[src/rtl/seg_scan_pkg.sv]
// Shared constants for the 7-segment scan capture block.
// Glyph table and legality check are in the active-low gfedcba order used on the CX bus.
package seg_scan_pkg;

  localparam logic [6:0] SEG_BLANK = 7'h7F;

  // Index n holds the glyph that displays hex digit n.
  localparam logic [6:0] SEG_GLYPH [16] = '{
    7'h40, 7'h79, 7'h24, 7'h30, 7'h19, 7'h12, 7'h02, 7'h78,
    7'h00, 7'h10, 7'h08, 7'h03, 7'h46, 7'h21, 7'h06, 7'h0E
  };

  function automatic logic seg_is_legal(input logic [6:0] code);
    logic hit;
    hit = 1'b0;
    for (int n = 0; n < 16; n++) begin
      if (code == SEG_GLYPH[n]) hit = 1'b1;
    end
    return hit;
  endfunction

endpackage

[src/rtl/seg7_to_hex.sv]
// Combinational decode of an active-low segment code to a hex nibble.
// Codes outside the glyph table decode to 0 with legal deasserted.
module seg7_to_hex
  import seg_scan_pkg::*;
(
  input  logic [6:0] code,
  output logic [3:0] hex,
  output logic       legal
);

  always_comb begin
    hex = 4'h0;
    for (int n = 0; n < 16; n++) begin
      if (code == SEG_GLYPH[n]) hex = 4'(n);
    end
  end

  assign legal = seg_is_legal(code);

endmodule

[src/rtl/seg_scan_capture.sv]
// Captures a multiplexed 7-segment scan back into per-digit registers with
// glitch filtering, glyph decode, staleness detection and a frame-complete pulse.
module seg_scan_capture
  import seg_scan_pkg::*;
#(
  parameter int NUM_DIGITS  = 4,
  parameter int STABLE_CNT  = 3,
  parameter int TIMEOUT_CYC = 1 << 20
) (
  input  logic                    clk,
  input  logic                    rst_n,
  input  logic [6:0]              CX,
  input  logic [7:0]              An,
  output logic [NUM_DIGITS*7-1:0] digit_seg,
  output logic [NUM_DIGITS*4-1:0] digit_hex,
  output logic [NUM_DIGITS-1:0]   digit_valid,
  output logic [NUM_DIGITS-1:0]   digit_bad,
  output logic [NUM_DIGITS-1:0]   digit_stale,
  output logic                    frame_done
);

  localparam int CW = $clog2(STABLE_CNT + 1);
  localparam int TW = $clog2(TIMEOUT_CYC + 1);

  logic [6:0]            cx_s1, cx_s2, cx_prev;
  logic [7:0]            an_s1, an_s2, an_prev;
  logic [CW-1:0]         cnt_reg, cnt_next;
  logic                  fire, changed, sel_ok;
  logic [NUM_DIGITS-1:0] sel, commit, mask_reg, mask_with;
  logic [3:0]            dec_hex;
  logic                  dec_legal;
  logic                  frame_done_reg;

  always_ff @(posedge clk or negedge rst_n) begin
    if (!rst_n) begin
      cx_s1   <= SEG_BLANK;
      cx_s2   <= SEG_BLANK;
      cx_prev <= SEG_BLANK;
      an_s1   <= 8'hFF;
      an_s2   <= 8'hFF;
      an_prev <= 8'hFF;
      cnt_reg <= '0;
    end else begin
      cx_s1   <= CX;
      cx_s2   <= cx_s1;
      cx_prev <= cx_s2;
      an_s1   <= An;
      an_s2   <= an_s1;
      an_prev <= an_s2;
      cnt_reg <= cnt_next;
    end
  end

  // Legal select requires exactly one low anode and all unused anodes high.
  for (genvar gi = 0; gi < NUM_DIGITS; gi++) begin : g_sel
    assign sel[gi] = (an_s2 == ~(8'd1 << gi));
  end

  assign sel_ok  = |sel;
  assign changed = ({an_s2, cx_s2} != {an_prev, cx_prev});

  // The counter saturates at STABLE_CNT, so the commit fires only on the
  // transition into that value: one commit per dwell.
  always_comb begin
    cnt_next = cnt_reg;
    fire     = 1'b0;
    if (!sel_ok) begin
      cnt_next = '0;
    end else if (changed) begin
      cnt_next = CW'(1);
      fire     = (STABLE_CNT == 1);
    end else if (cnt_reg != CW'(STABLE_CNT)) begin
      cnt_next = cnt_reg + CW'(1);
      fire     = (cnt_reg == CW'(STABLE_CNT - 1));
    end
  end

  assign commit = fire ? sel : '0;

  seg7_to_hex u_dec (
    .code  (cx_s2),
    .hex   (dec_hex),
    .legal (dec_legal)
  );

  for (genvar gi = 0; gi < NUM_DIGITS; gi++) begin : g_digit
    logic [TW-1:0] timer_reg;

    always_ff @(posedge clk or negedge rst_n) begin
      if (!rst_n) begin
        digit_seg[7*gi +: 7] <= SEG_BLANK;
        digit_hex[4*gi +: 4] <= 4'h0;
        digit_bad[gi]        <= 1'b0;
        digit_valid[gi]      <= 1'b0;
        digit_stale[gi]      <= 1'b0;
        timer_reg            <= '0;
      end else if (commit[gi]) begin
        digit_seg[7*gi +: 7] <= cx_s2;
        digit_hex[4*gi +: 4] <= dec_hex;
        digit_bad[gi]        <= ~dec_legal;
        digit_valid[gi]      <= 1'b1;
        digit_stale[gi]      <= 1'b0;
        timer_reg            <= '0;
      end else if (timer_reg != TW'(TIMEOUT_CYC)) begin
        timer_reg <= timer_reg + TW'(1);
        if (timer_reg == TW'(TIMEOUT_CYC - 1)) begin
          digit_stale[gi] <= 1'b1;
          digit_valid[gi] <= 1'b0;
        end
      end
    end
  end

  // Mask clears as the pulse is issued; commits during the pulse land in the fresh mask.
  assign mask_with = mask_reg | commit;

  always_ff @(posedge clk or negedge rst_n) begin
    if (!rst_n) begin
      mask_reg       <= '0;
      frame_done_reg <= 1'b0;
    end else begin
      frame_done_reg <= &mask_with;
      mask_reg       <= (&mask_with) ? '0 : mask_with;
    end
  end

  assign frame_done = frame_done_reg;

endmodule

[config.mk]
export PLATFORM = asap7
export DESIGN_NAME = seg_scan_capture
export DESIGN_NICKNAME = d
export VERILOG_FILES = /design/src/rtl/seg_scan_pkg.sv /design/src/rtl/seg7_to_hex.sv /design/src/rtl/seg_scan_capture.sv
export SDC_FILE = /design/constraint.sdc
export NUM_CORES = 1
export LEC_CHECK = 0
export BUFFER_PORTS_ARGS = -buffer_cell BUFx2_ASAP7_75t_R
export CORE_MARGIN = 0.5
export CORE_UTILIZATION = 60
export CORNER = WC
export CTS_CLUSTER_DIAMETER = 30
export DETAILED_ROUTE_END_ITERATION = 8
export GPL_TIMING_DRIVEN = 1
export PLACE_DENSITY_LB_ADDON = 0.2
export SYNTH_ARGS = -nofsm -noshare
export SYNTH_HDL_FRONTEND = slang
export SYNTH_SLANG_ARGS = --single-unit
[constraint.sdc]
# times in ps, capacitances in fF
create_clock -name clk -period 780 [get_ports clk]
set_clock_uncertainty 5 [all_clocks]
set_input_delay 0 -clock clk [delete_from_list [all_inputs] [get_ports clk]]
set_output_delay 0 -clock clk [all_outputs]
set_load 5 [all_outputs]
# Word level (Yosys, flattened, before mapping)

Index checks and enable logic that the tools add are counted.

Mux-type cells: 71
Equal/unequal tests: 31
Add/sub/neg operators: 5
Reductions and logical operators: 15
Bitwise gates (word level): 2

Operator list:

| cell                    | count |
|---|---|
| $mux W21                | 8 |
| $add A21 B1 Y21 const B | 4 |
| $eq A21 B20 Y1 const B  | 4 |
| $ne A21 B21 Y1 const B  | 4 |
| $mux W1                 | 44 |
| $mux W4                 | 10 |
| $eq A8 B8 Y1 const B    | 4 |
| $eq A7 B7 Y1 const B    | 4 |
| $eq A7 B5 Y1 const B    | 3 |
| $eq A7 B6 Y1 const B    | 3 |
| $reduce_bool A2 Y1      | 8 |
| $ne A15 B15 Y1          | 1 |
| $eq A7 B2 Y1 const B    | 2 |
| $eq A7 B4 Y1 const B    | 2 |
| $mux W3                 | 4 |
| $mux W2                 | 5 |
| $reduce_and A2 Y1       | 4 |
| $eq A7 B3 Y1 const B    | 1 |
| $logic_not A7 Y1        | 1 |
| $or A4 B4 Y4            | 1 |
| $reduce_and A4 Y1       | 1 |
| $reduce_or A4 Y1        | 1 |
| $ne A3 B2 Y1 const B    | 1 |
| $add A2 B1 Y2 const B   | 1 |
| 3 further kinds         | 3 |

Bits of input ports: 17
Flip-flop bits (word level): 192

# Longest topological paths before layout

Gate-level depths: netlist of run 1.

Word-level depth: 18
Mapped depth: 9
Depth with buffers taken out: 6

# Cells and area by module

From an unflattened synthesis of run 1, not the netlist that was laid out.

Cell total of the unflattened synthesis: 776
Area total of the unflattened synthesis: 126.394 um2

By module, submodules not included:

| module           | cells an instance | instances | area an instance (um2) |
|---|---|---|---|
| seg_scan_capture | 725               | 1         | 121.276 |
| seg7_to_hex      | 51                | 1         | 5.118 |

# Worst setup path before layout of run 1

OpenSTA, ideal clock, no wires.

Path type: register to register
Start point: register g_digit[1].timer_reg[3]
End point: register g_digit[1].timer_reg[16]
Data required time: 740.7 ps
Clock period less this slack: 581.7 ps
Cell stages (with the launch flop): 8
Setup slack: 198.3 ps
Arrival: 542.4 ps
Cells stage by stage: DFFASRHQNx1 > OR5x1 > OR4x1 > OR5x1 > BUFx2 > OR3x1 > XOR2x2 > AND2x2

Longest elaborated chain between the ends: 3
Elaborated cells between the ends (all ways): 5

Ends and longest elaborated chain:

| what                   | RTL line                | RTL |
|---|---|---|
| from (decl)            | seg_scan_capture.sv:87  | `logic [TW-1:0] timer_reg;` |
| from (signal assigned) | seg_scan_capture.sv:105 | `timer_reg <= timer_reg + TW'(1);` |
| $add A21 B1 Y21        | seg_scan_capture.sv:105 |  |
| $mux W21               | seg_scan_capture.sv:104 | `end else if (timer_reg != TW'(TIMEOUT_CYC)) begin` |
| $mux W21               | seg_scan_capture.sv:97  | `end else if (commit[gi]) begin` |

Parallel ways exist; a longest one is shown, timed or not. The select of a mux whose other input is x is not followed.
A chain may end at the register's enable or synchronous reset.

# Worst setup path after layout of run 1

Start point: register cx_s2[4]
End point: register g_digit[0].timer_reg[15]

Longest elaborated chain between the ends: 5
Elaborated cells between the ends (all ways): 6

Ends and longest elaborated chain:

| what                                                  | RTL line                | RTL |
|---|---|---|
| from (decl)                                           | seg_scan_capture.sv:25  | `logic [6:0] cx_s1, cx_s2, cx_prev;` |
| from (signal assigned)                                | seg_scan_capture.sv:45  | `cx_s2 <= cx_s1;` |
| $ne A15 B15 Y1 *                                      | seg_scan_capture.sv:60  | `assign changed = ({an_s2, cx_s2} != {an_prev, cx_prev});` |
| $mux W1 *                                             | seg_scan_capture.sv:69  | `end else if (changed) begin` |
| $mux W1 *                                             | seg_scan_capture.sv:67  | `if (!sel_ok) begin` |
| $mux W4 *                                             | seg_scan_capture.sv:78  | `assign commit = fire ? sel : '0;` |
| $mux W21 / $reduce_bool A2 Y1 (equally long branches) | --                      |  |
| to (signal assigned)                                  | seg_scan_capture.sv:105 |  |
| to (decl)                                             | seg_scan_capture.sv:87  |  |

Every way passes the cells marked *; elsewhere a longest branch is shown, timed or not.

==> results of run 1 <==
==> worst max path at each step <==
stage	startpoint	endpoint	slack, ps	cells after the start
final	cx_s2[4]	g_digit[0].timer_reg[15]	93	7
after global routing	cx_s2[4]	g_digit[0].timer_reg[15]	79	7
after floorplan	g_digit[1].timer_reg[3]	g_digit[1].timer_reg[16]	198	7
after global placement	cx_s2[4]	g_digit[0].timer_reg[15]	109	7
after detailed placement	cx_s2[4]	g_digit[0].timer_reg[15]	107	7
after CTS	cx_s2[4]	g_digit[0].timer_reg[15]	99	7
==> area by class of cell <==
type	instances	area share
sequential	192	0.465
multi-input combinational	469	0.313
timing repair buffer	181	0.0871
tie	192	0.0537
inverter	102	0.0285
clock buffer	21	0.0257
tap	108	0.0201
clock inverter	9	0.00708
==> worst register-to-register path, delay by kind of cell, from the launching register on <==
family	cells	stage delay [ps]
XOR/XNOR	1	60
AND/OR/NAND/NOR	4	346
buffers and inverters	1	102
flip-flops	1	143
AO/OA/AOI/OAI	1	19
==> cell usage after synthesis, types with 4 or more instances <==
master / n / area share
OA211x2: 7 / 0.0063
NAND2x1: 66 / 0.045
OAI21x1: 28 / 0.025
DFFASRHQNx1: 192 / 0.56
AOI22x1: 7 / 0.0079
OR2x2: 16 / 0.011
AND4x1: 12 / 0.0095
XOR2x2: 41 / 0.051
OA21x2: 46 / 0.036
AO21x1: 15 / 0.010
XNOR2x2: 9 / 0.011
BUFx2: 25 / 0.014
OR3x1: 41 / 0.028
AND5x1: 16 / 0.014
INVx1: 102 / 0.035
NOR2x1: 12 / 0.0081
AND2x2: 44 / 0.030
BUFx6f: 4 / 0.0045
OR5x1: 16 / 0.014
AND3x1: 52 / 0.035
AOI21x1: 10 / 0.0091
OR4x1: 25 / 0.020
==> metal layers <==
layer	global-route usage	vias up	share of wire
M7	0	-	0
M4	0.0203	57	0.098
M3	0.251	571	0.53
M2	0.294	4815	0.36
M1	-	3183	-
M5	0.0256	0	0.018
M6	0	0	0
==> through the flow <==
| stage | hold slack, ps | power (uW) | std cells |
|---|---|---|---|
| 2_1_floorplan | -47.8 | 165 | 986 |
| 3_3_place_gp | 1.71 | 172 | 1147 |
| 3_5_place_dp | 1.87 | 172 | 1147 |
| 4_1_cts | 1.28 | 348 | 1274 |
| 5_1_grt | 4.05 | 359 | 1274 |
| 6_report | 4.72 | 349 | 1274 |
==> power groups by stage <==
stage	registers (uW)	clock network [uW]	logic (uW)
3_5_place_dp	150	0	22.0
5_1_grt	147	180	31.4
4_1_cts	147	173	28.6
3_3_place_gp	150	0	22.0
2_1_floorplan	149	0	15.2
6_report	147	172	29.7
==> kinds of logic (layout without fill, tap and decap cells) <==
| family | count (synthesis) | after routing | share of synthesized area |
|---|---|---|---|
| AND/OR/NAND/NOR | 304 | 304 | 0.220 |
| flip-flops | 192 | 192 | 0.565 |
| buffers and inverters | 133 | 313 | 0.0547 |
| AO/OA/AOI/OAI | 115 | 115 | 0.0980 |
| XOR/XNOR | 50 | 50 | 0.0622 |
| other | 1 | 192 | 0.000340 |
==> placed cells by master (no fill, tap or decap), drive strengths merged <==
cell,synthesis,routed
AND2,46,46
AND3,52,52
AND4,12,12
AND5,16,16
AO21,15,15
AOI21,10,10
AOI211,2,2
AOI22,7,7
BUF,31,202
CKINVDC,0,1
DFFASRHQN,192,192
INV,102,110
NAND2,67,67
NOR2,12,12
NOR3,1,1
OA21,46,46
OA211,7,7
OAI21,28,28
OR2,16,16
OR3,41,41
OR4,25,25
OR5,16,16
TIEHI,1,192
XNOR2,9,9
XOR2,41,41
==> metrics, run 1 <==
WL M3 1.25 mm; post-CTS setup buffer count 0; worst-path cell with the longest stage delay OR4x1; Post-Syn Area 129 um^2; flop2flop setup slack 93 ps; Total Routing Usage GR 0.120; RSZ-0062 raised after global routing false; Worst-Margin Slew about 270 ps; Sw Ratio 0.296; Initial Util 0.606; # setup viols final 0; final wirelength around 2.4 mm; n_diodes 0; Bufs and invs on worst path 1; min Tclk post-route 687 ps; crit share post-route 0.881; worst min path class primary input to async pin; PwrDens 2230 mW/mm^2; Ys Warns 1; RR Endpoint g_digit[0].timer_reg[15]; critical path startpoint category flop; WL/cell 1.86 um; syn_area_per_cell ~0.16 um^2; CP Data Required Time between 800 and 900 ps; GR Overflow Total 0; CP dominant cell by count OR4x1; CTS H-Tree Depth 4; synthesized instance count 795; M4 Wirelength 233 um; combinational power share 0.085; core area ~210 um^2; P_int 244 uW; pin count of the biggest net entering global routing 61; Critical Path Max Stage Delay 148 ps; WS Path Type flop to flop; ys async rst share 1.00; Reg clk slew, reported paths 27 ps; standard-cell rows 54; Fill cells 1041; PnR worst setup slack 93.1 ps; Num CTS Buffers 17; ys flop type DFFASRHQNx1; Post-Layout Inst Area 157 um^2; crit path cell chain XOR2x2, OR4x1, OR5x1, OR4x1, BUFx2, NAND2x1, AOI21x1; max reg flops 84; critical-path maximum fanout 18; multi-input logic area 49.0 um^2; Post-CTS Hold Buffers a little under 100; drc violations 0; outcome finished clean; total number of vias between 8000 and 9000; Leakage 1.69 uW; #FFs+latches synth 192; initial DRC count 303; Placer Congestion 0.575; share of cells above drive strength 1 0.323; Max Cap Viol 0; clock power share 0.494; maximum VDD drop 1.17 mV; synth unique cells 28; CTS tree built; Die Height 15.7 um; fin. max-slew vios 0; clk buf depth 2; CTS sink cnt 192; vias per cell 6.77; Hold Violations, Final 0; top-level port count 74; area grow syn2layout 21.5%; CP top delay family simple AND/OR/NAND/NOR gates; Post-DP Area 144 um^2; clock root buffer BUFx4; r2r startpoint cx_s2[4]; PortBufs 73; final net count 1172; first-pass GRT wire length around 3.8 mm; WP data arrival 795 ps; Fmax achieved 1.46 GHz; worst-skew pair later-pin latency around 130 ps; fin util 0.736; Slew headroom 0.162; r2r worst-path depth 7; routed length on M2 843 um; DIE WIDTH approximately 16 um; Seq pwr share 0.421; post-route ant nets 0; number of global-route vias before repair 7718; TritonRoute pass-1 iters 4; DP HPWL 1.48 mm; post-synthesis sequential area ratio 0.565; Place WS 107 ps; Register Area 72.8 um^2; Die ar. between 200 and 250 um^2; Sw Pwr 103 uW; critical path endpoint category flop; Setup TNS 0 ps
No activity file was read; power rests on OpenSTA's default activity.
==> run 2: changes to the inputs <==
--- a/config.mk
+++ b/config.mk
@@ -7,12 +7,12 @@
 export LEC_CHECK = 0
 export BUFFER_PORTS_ARGS = -buffer_cell BUFx2_ASAP7_75t_R
 export CORE_MARGIN = 0.5
-export CORE_UTILIZATION = 60
+export CORE_UTILIZATION = 30
 export CORNER = WC
 export CTS_CLUSTER_DIAMETER = 30
 export DETAILED_ROUTE_END_ITERATION = 8
 export GPL_TIMING_DRIVEN = 1
-export PLACE_DENSITY_LB_ADDON = 0.2
+export PLACE_DENSITY = 0.49
 export SYNTH_ARGS = -nofsm -noshare
 export SYNTH_HDL_FRONTEND = slang
 export SYNTH_SLANG_ARGS = --single-unit
==> metrics, run 2 (same netlist as run 1, synthesis figures left out) <==
Initial Util 0.304 (-0.302); first-pass GRT wire length 4.14 mm (+9.8%); GR Overflow Total 0 (unchanged); Hold Violations, Final 0 (unchanged); M4 Wirelength 162 um (-30%); Setup TNS 0 ps (unchanged); share of cells above drive strength 1 0.330 (+0.00689); clk buf depth 2 (unchanged); pin count of the biggest net entering global routing 68 (+11%); WHS Endpoint cx_s1[4]; n_diodes 0 (unchanged); DIE WIDTH 21.7 um (+39%); Num CTS Buffers 17 (unchanged); CTS tree built; vias per cell 6.47 (-4.5%); RSZ-0062 raised after global routing false; clock root buffer BUFx4; crit share post-route 0.869 (-0.0115); Fmax achieved 1.48 GHz (+1.3%); post-CTS setup buffer count 0 (unchanged); r2r startpoint cx_s2[4]; outcome finished clean; worst hold slack 15.2 ps (+10.4 ps); Total Routing Usage GR 0.0706 (-0.0493); number of global-route vias before repair 7840 (+1.6%); maximum VDD drop 1.10 mV (-5.9%); Reg clk slew, reported paths 29 ps (+2 ps); Worst-Margin Slew 280 ps (+11.5 ps); total number of vias 8602 (-0.28%); critical path endpoint category flop; Max Cap Viol 0 (unchanged); non-filler cells, final 1330 (+4.4%); r2r worst-path depth 7 (unchanged); max reg flops 84 (unchanged); flop2flop setup slack 102 ps (+9 ps); CTS H-Tree Depth 4 (unchanged); commonest cells after routing, fill and taps aside 192 x DFFASRHQNx1, 192 x TIEHIx1, 185 x BUFx2, 102 x INVx1, 66 x NAND2x1; critical-path maximum fanout 33 (+15); post-route ant nets 0 (unchanged); Die Height 21.7 um (+39%); worst-skew pair later-pin latency 140 ps (+13 ps); final wirelength 2.65 mm (+12%); Leakage 1.70 uW (+0.81%); Die ar. 472 um^2 (+93%); standard-cell rows 76 (+41%); Hold Path Stages 7; drc violations 0 (unchanged); Register Area 72.8 um^2 (unchanged); hold path startpoint CX[4]; min Tclk post-route 678 ps (-8.96 ps); WP data arrival 776 ps (-19 ps); PwrDens 2260 mW/mm^2 (+1.2%); core area 424 um^2 (+100%); multi-input logic area 49.0 um^2 (unchanged); Placed Instances 1192 (+3.9%); PortBufs 73 (unchanged); DP HPWL 1.72 mm (+16%); TritonRoute pass-1 iters 3 (-1); critical path startpoint category flop; WL M3 1.30 mm (+4.4%); routed length on M2 1.12 mm (+32%); fin. max-slew vios 0 (unchanged); # setup viols final 0 (unchanged); Placer Congestion 0.519 (-9.7%); worst min path class primary input to flop; initial DRC count 207 (-32%); area grow syn2layout 23.7%; final net count 1182 (+0.85%); RR Endpoint frame_done; post-route total power 360 uW (+3.0%); top-level port count 74 (unchanged); CP Data Required Time 878 ps (-10 ps); Fill cells 2082 (+100%); WL/cell 1.99 um (+7.1%); WS Path Type flop to flop; Slew headroom 0.126 (-0.0359); CTS sink cnt 192 (unchanged)
[run 2: cell types whose count changed in the layout (fill, tap and decap cells not counted), moves of 2 or more]
cell	before	now
CKINVDCx5p33	1	3
BUFx2	176	185
INVx3	4	1
INVx5	0	3
[run 2: metal layers]
| metal | track usage | share of wire |
|---|---|---|
| M7 | 0 | 0 |
| M5 | 0.0201 | 0.025 |
| M6 | 0 | 0 |
| M2 | 0.164 | 0.42 |
| M4 | 0.0254 | 0.061 |
| M3 | 0.138 | 0.49 |
[run 2: worst max path at each step]
stage / from / to / slack (ps) / cells after the start
2_1_floorplan: g_digit[1].timer_reg[3] / g_digit[1].timer_reg[16] / 198 / 7
3_5_place_dp: cx_s2[4] / frame_done / 120 / 7
5_1_grt: cx_s2[4] / frame_done / 85 / 7
3_3_place_gp: cx_s2[4] / frame_done / 120 / 7
4_1_cts: cx_s2[4] / frame_done / 107 / 7
6_report: cx_s2[4] / frame_done / 102 / 7
[run 2: per-stage QoR]
step                       util  area (um^2)  setup slack [ps]
after floorplan               -          137               198
after global placement    0.343          146               120
after global routing      0.376          159              84.6
after detailed placement  0.343          146               120
after CTS                 0.374          159               107
final                     0.376          159               102
[run 2: cell type report]
class	instances	area share
well taps	152	0.0278
tie cells	192	0.0527
clock buffers	19	0.0235
repair buffers	191	0.0899
inverters	102	0.0280
multi-input cells	469	0.307
clock inverters	13	0.0143
flip-flops and latches	192	0.457
[run 2: what timing repair did]
action,4_1_cts,5_1_grt
hold endpoints to repair,112,11
hold buffers,95,11
endpoints found under the setup margin,0,0
[run 2: worst max-delay path: stages, from the launching register on]
cell	delay [ps]
DFFASRHQNx1	144
XOR2x2	60
OR4x1	73
OR5x1	118
OR4x1	70
BUFx3	74
AOI22x1	53
AND2x4	36
[run 2: power by group]
part           internal, uW  switching [uW]  leakage, uW
Combinational          11.5            17.7         1.21
Sequential              144            1.99        0.392
Clock                  88.0            94.7        0.102
==> run 3: changes to the inputs <==
--- a/config.mk
+++ b/config.mk
@@ -5,14 +5,14 @@
 export SDC_FILE = /design/constraint.sdc
 export NUM_CORES = 1
 export LEC_CHECK = 0
-export BUFFER_PORTS_ARGS = -buffer_cell BUFx2_ASAP7_75t_R
 export CORE_MARGIN = 0.5
 export CORE_UTILIZATION = 30
 export CORNER = WC
 export CTS_CLUSTER_DIAMETER = 30
 export DETAILED_ROUTE_END_ITERATION = 8
+export DONT_BUFFER_PORTS = 1
 export GPL_TIMING_DRIVEN = 1
-export PLACE_DENSITY = 0.49
+export PLACE_DENSITY = 0.47
 export SYNTH_ARGS = -nofsm -noshare
 export SYNTH_HDL_FRONTEND = slang
 export SYNTH_SLANG_ARGS = --single-unit
==> metrics, run 3 (same netlist as run 1, synthesis figures left out) <==
WS Path Type flop to flop; TritonRoute pass-1 iters 3 (unchanged); vias per cell 6.61 (+2.2%); Reg clk slew, reported paths 26 ps (-3 ps); Die Height 21.7 um (unchanged); Num CTS Buffers 17 (unchanged); maximum VDD drop 1.42 mV (+28%); CTS tree built; Place WS 126 ps (+6.32 ps); Slew headroom 0.215 (+0.0890); Max Cap Viol 0 (unchanged); Fill cells 2014 (-3.3%); RSZ-0062 raised after global routing false; standard-cell rows 76 (unchanged); total number of vias 8318 (-3.3%); critical-path maximum fanout 44 (+33%); pin count of the biggest net entering global routing 91 (+34%); worst-skew pair later-pin latency 129 ps (-11 ps); critical path endpoint category flop; core area 424 um^2 (unchanged); max reg flops 84 (unchanged); Placed Instances 1117 (-6.3%); Total Routing Usage GR 0.0693 (-0.00126); share of cells above drive strength 1 0.287 (-0.0436); clock root buffer BUFx4; Fmax achieved 1.52 GHz (+3.2%); worst min path class primary input to async pin; commonest cells after routing, fill and taps aside 192 x DFFASRHQNx1, 192 x TIEHIx1, 118 x BUFx2, 102 x INVx1, 66 x NAND2x1; CP Launch Point an_s2[0]; top-level port count 74 (unchanged); crit share post-route 0.842 (-0.0269); DP HPWL 1.68 mm (-2.2%); Leakage 1.55 uW (-8.9%); WL/cell 2.11 um (+6.0%); area grow syn2layout 18.7%; first-pass GRT wire length 4.13 mm (-0.19%); initial DRC count 233 (+13%); CP Data Required Time 872 ps (-6 ps); final net count 1113 (-5.8%); Placer Congestion 0.543 (+4.6%); Hold Violations, Final 0 (unchanged); CTS H-Tree Depth 4 (unchanged); Worst-Margin Slew 251 ps (-28.5 ps); clk buf depth 2 (unchanged); PwrDens 2270 mW/mm^2 (+0.46%); worst hold slack 6.64 ps (-8.51 ps); Initial Util 0.304 (unchanged); fin util 0.360 (-0.0152); number of global-route vias before repair 7504 (-4.3%); post-route ant nets 0 (unchanged); WP data arrival 749 ps (-27 ps); GR Overflow Total 0 (unchanged); fin. max-slew vios 0 (unchanged); PnR worst setup slack 123 ps (+20.9 ps); final wirelength 2.65 mm (+0.30%); r2r startpoint an_s2[0]; drc violations 0 (unchanged); outcome finished clean; Die ar. 472 um^2 (unchanged); # setup viols final 0 (unchanged); n_diodes 0 (unchanged); non-filler cells, final 1258 (-5.4%); critical path startpoint category flop; Setup TNS 0 ps (unchanged); PortBufs 0 (-100%); min Tclk post-route 657 ps (-20.9 ps); DIE WIDTH 21.7 um (unchanged); CTS sink cnt 192 (unchanged)
[run 3: worst max-delay path, cell delays in order, from the launching register on]
cell         delay (ps)
DFFASRHQNx1         136
XOR2x2               57
OR4x1                69
OR5x1               119
OR3x1                59
BUFx3                79
AOI22x1              57
AND2x4               40
[run 3: path summary, 6_finish.rpt]
| kind | end | slack, ps | depth (start not counted) |
|---|---|---|---|
| setup / recovery | frame_done | 123 | 7 |
| hold / removal | cx_s1[4] | 7 | 5 |
| setup reg to reg | frame_done | 123 | 7 |
| hold reg to reg | an_s2[7] | 59 | 1 |
| max in group asynchronous | g_digit[3].timer_reg[14] | 563 | 6 |
| min in group clk | an_s1[3] | 21 | 7 |
[run 3: final cells by class]
type,count,area [um^2],area share
Multi-Input combinational cell,469,49.0,0.320
Clock buffer,21,4.02,0.0263
Tie cell,192,8.40,0.0549
Sequential cell,192,72.8,0.476
Inverter,102,4.46,0.0292
Tap cell,152,4.43,0.0290
Clock inverter,8,0.685,0.00448
Timing Repair Buffer,122,9.20,0.0602
[run 3: report_power, final]
group          internal, uW  switching [uW]
Combinational          10.9            17.8
Clock                  87.4            83.0
Sequential              144            1.82
[run 3: timing repair]
item / in CTS / in global routing
endpoints found under the hold margin: 207 / 0
hold buffers: 112 / 0
setup buffers: 0 / 0
[run 3: through the flow]
stage | cell area, um^2 | total power (uW)
CTS | 153 | 350
floorplan | 137 | 165
detailed placement | 140 | 167
global route | 153 | 360
global placement | 140 | 167
finish | 153 | 347
[run 3: routing by layer]
metal	wire [um]	GRT usage	share of wire
M4	158	0.0209	0.060
M6	0	0	0
M7	0	0	0
M3	1310	0.136	0.49
M2	1140	0.167	0.43
M5	48	0.0165	0.018
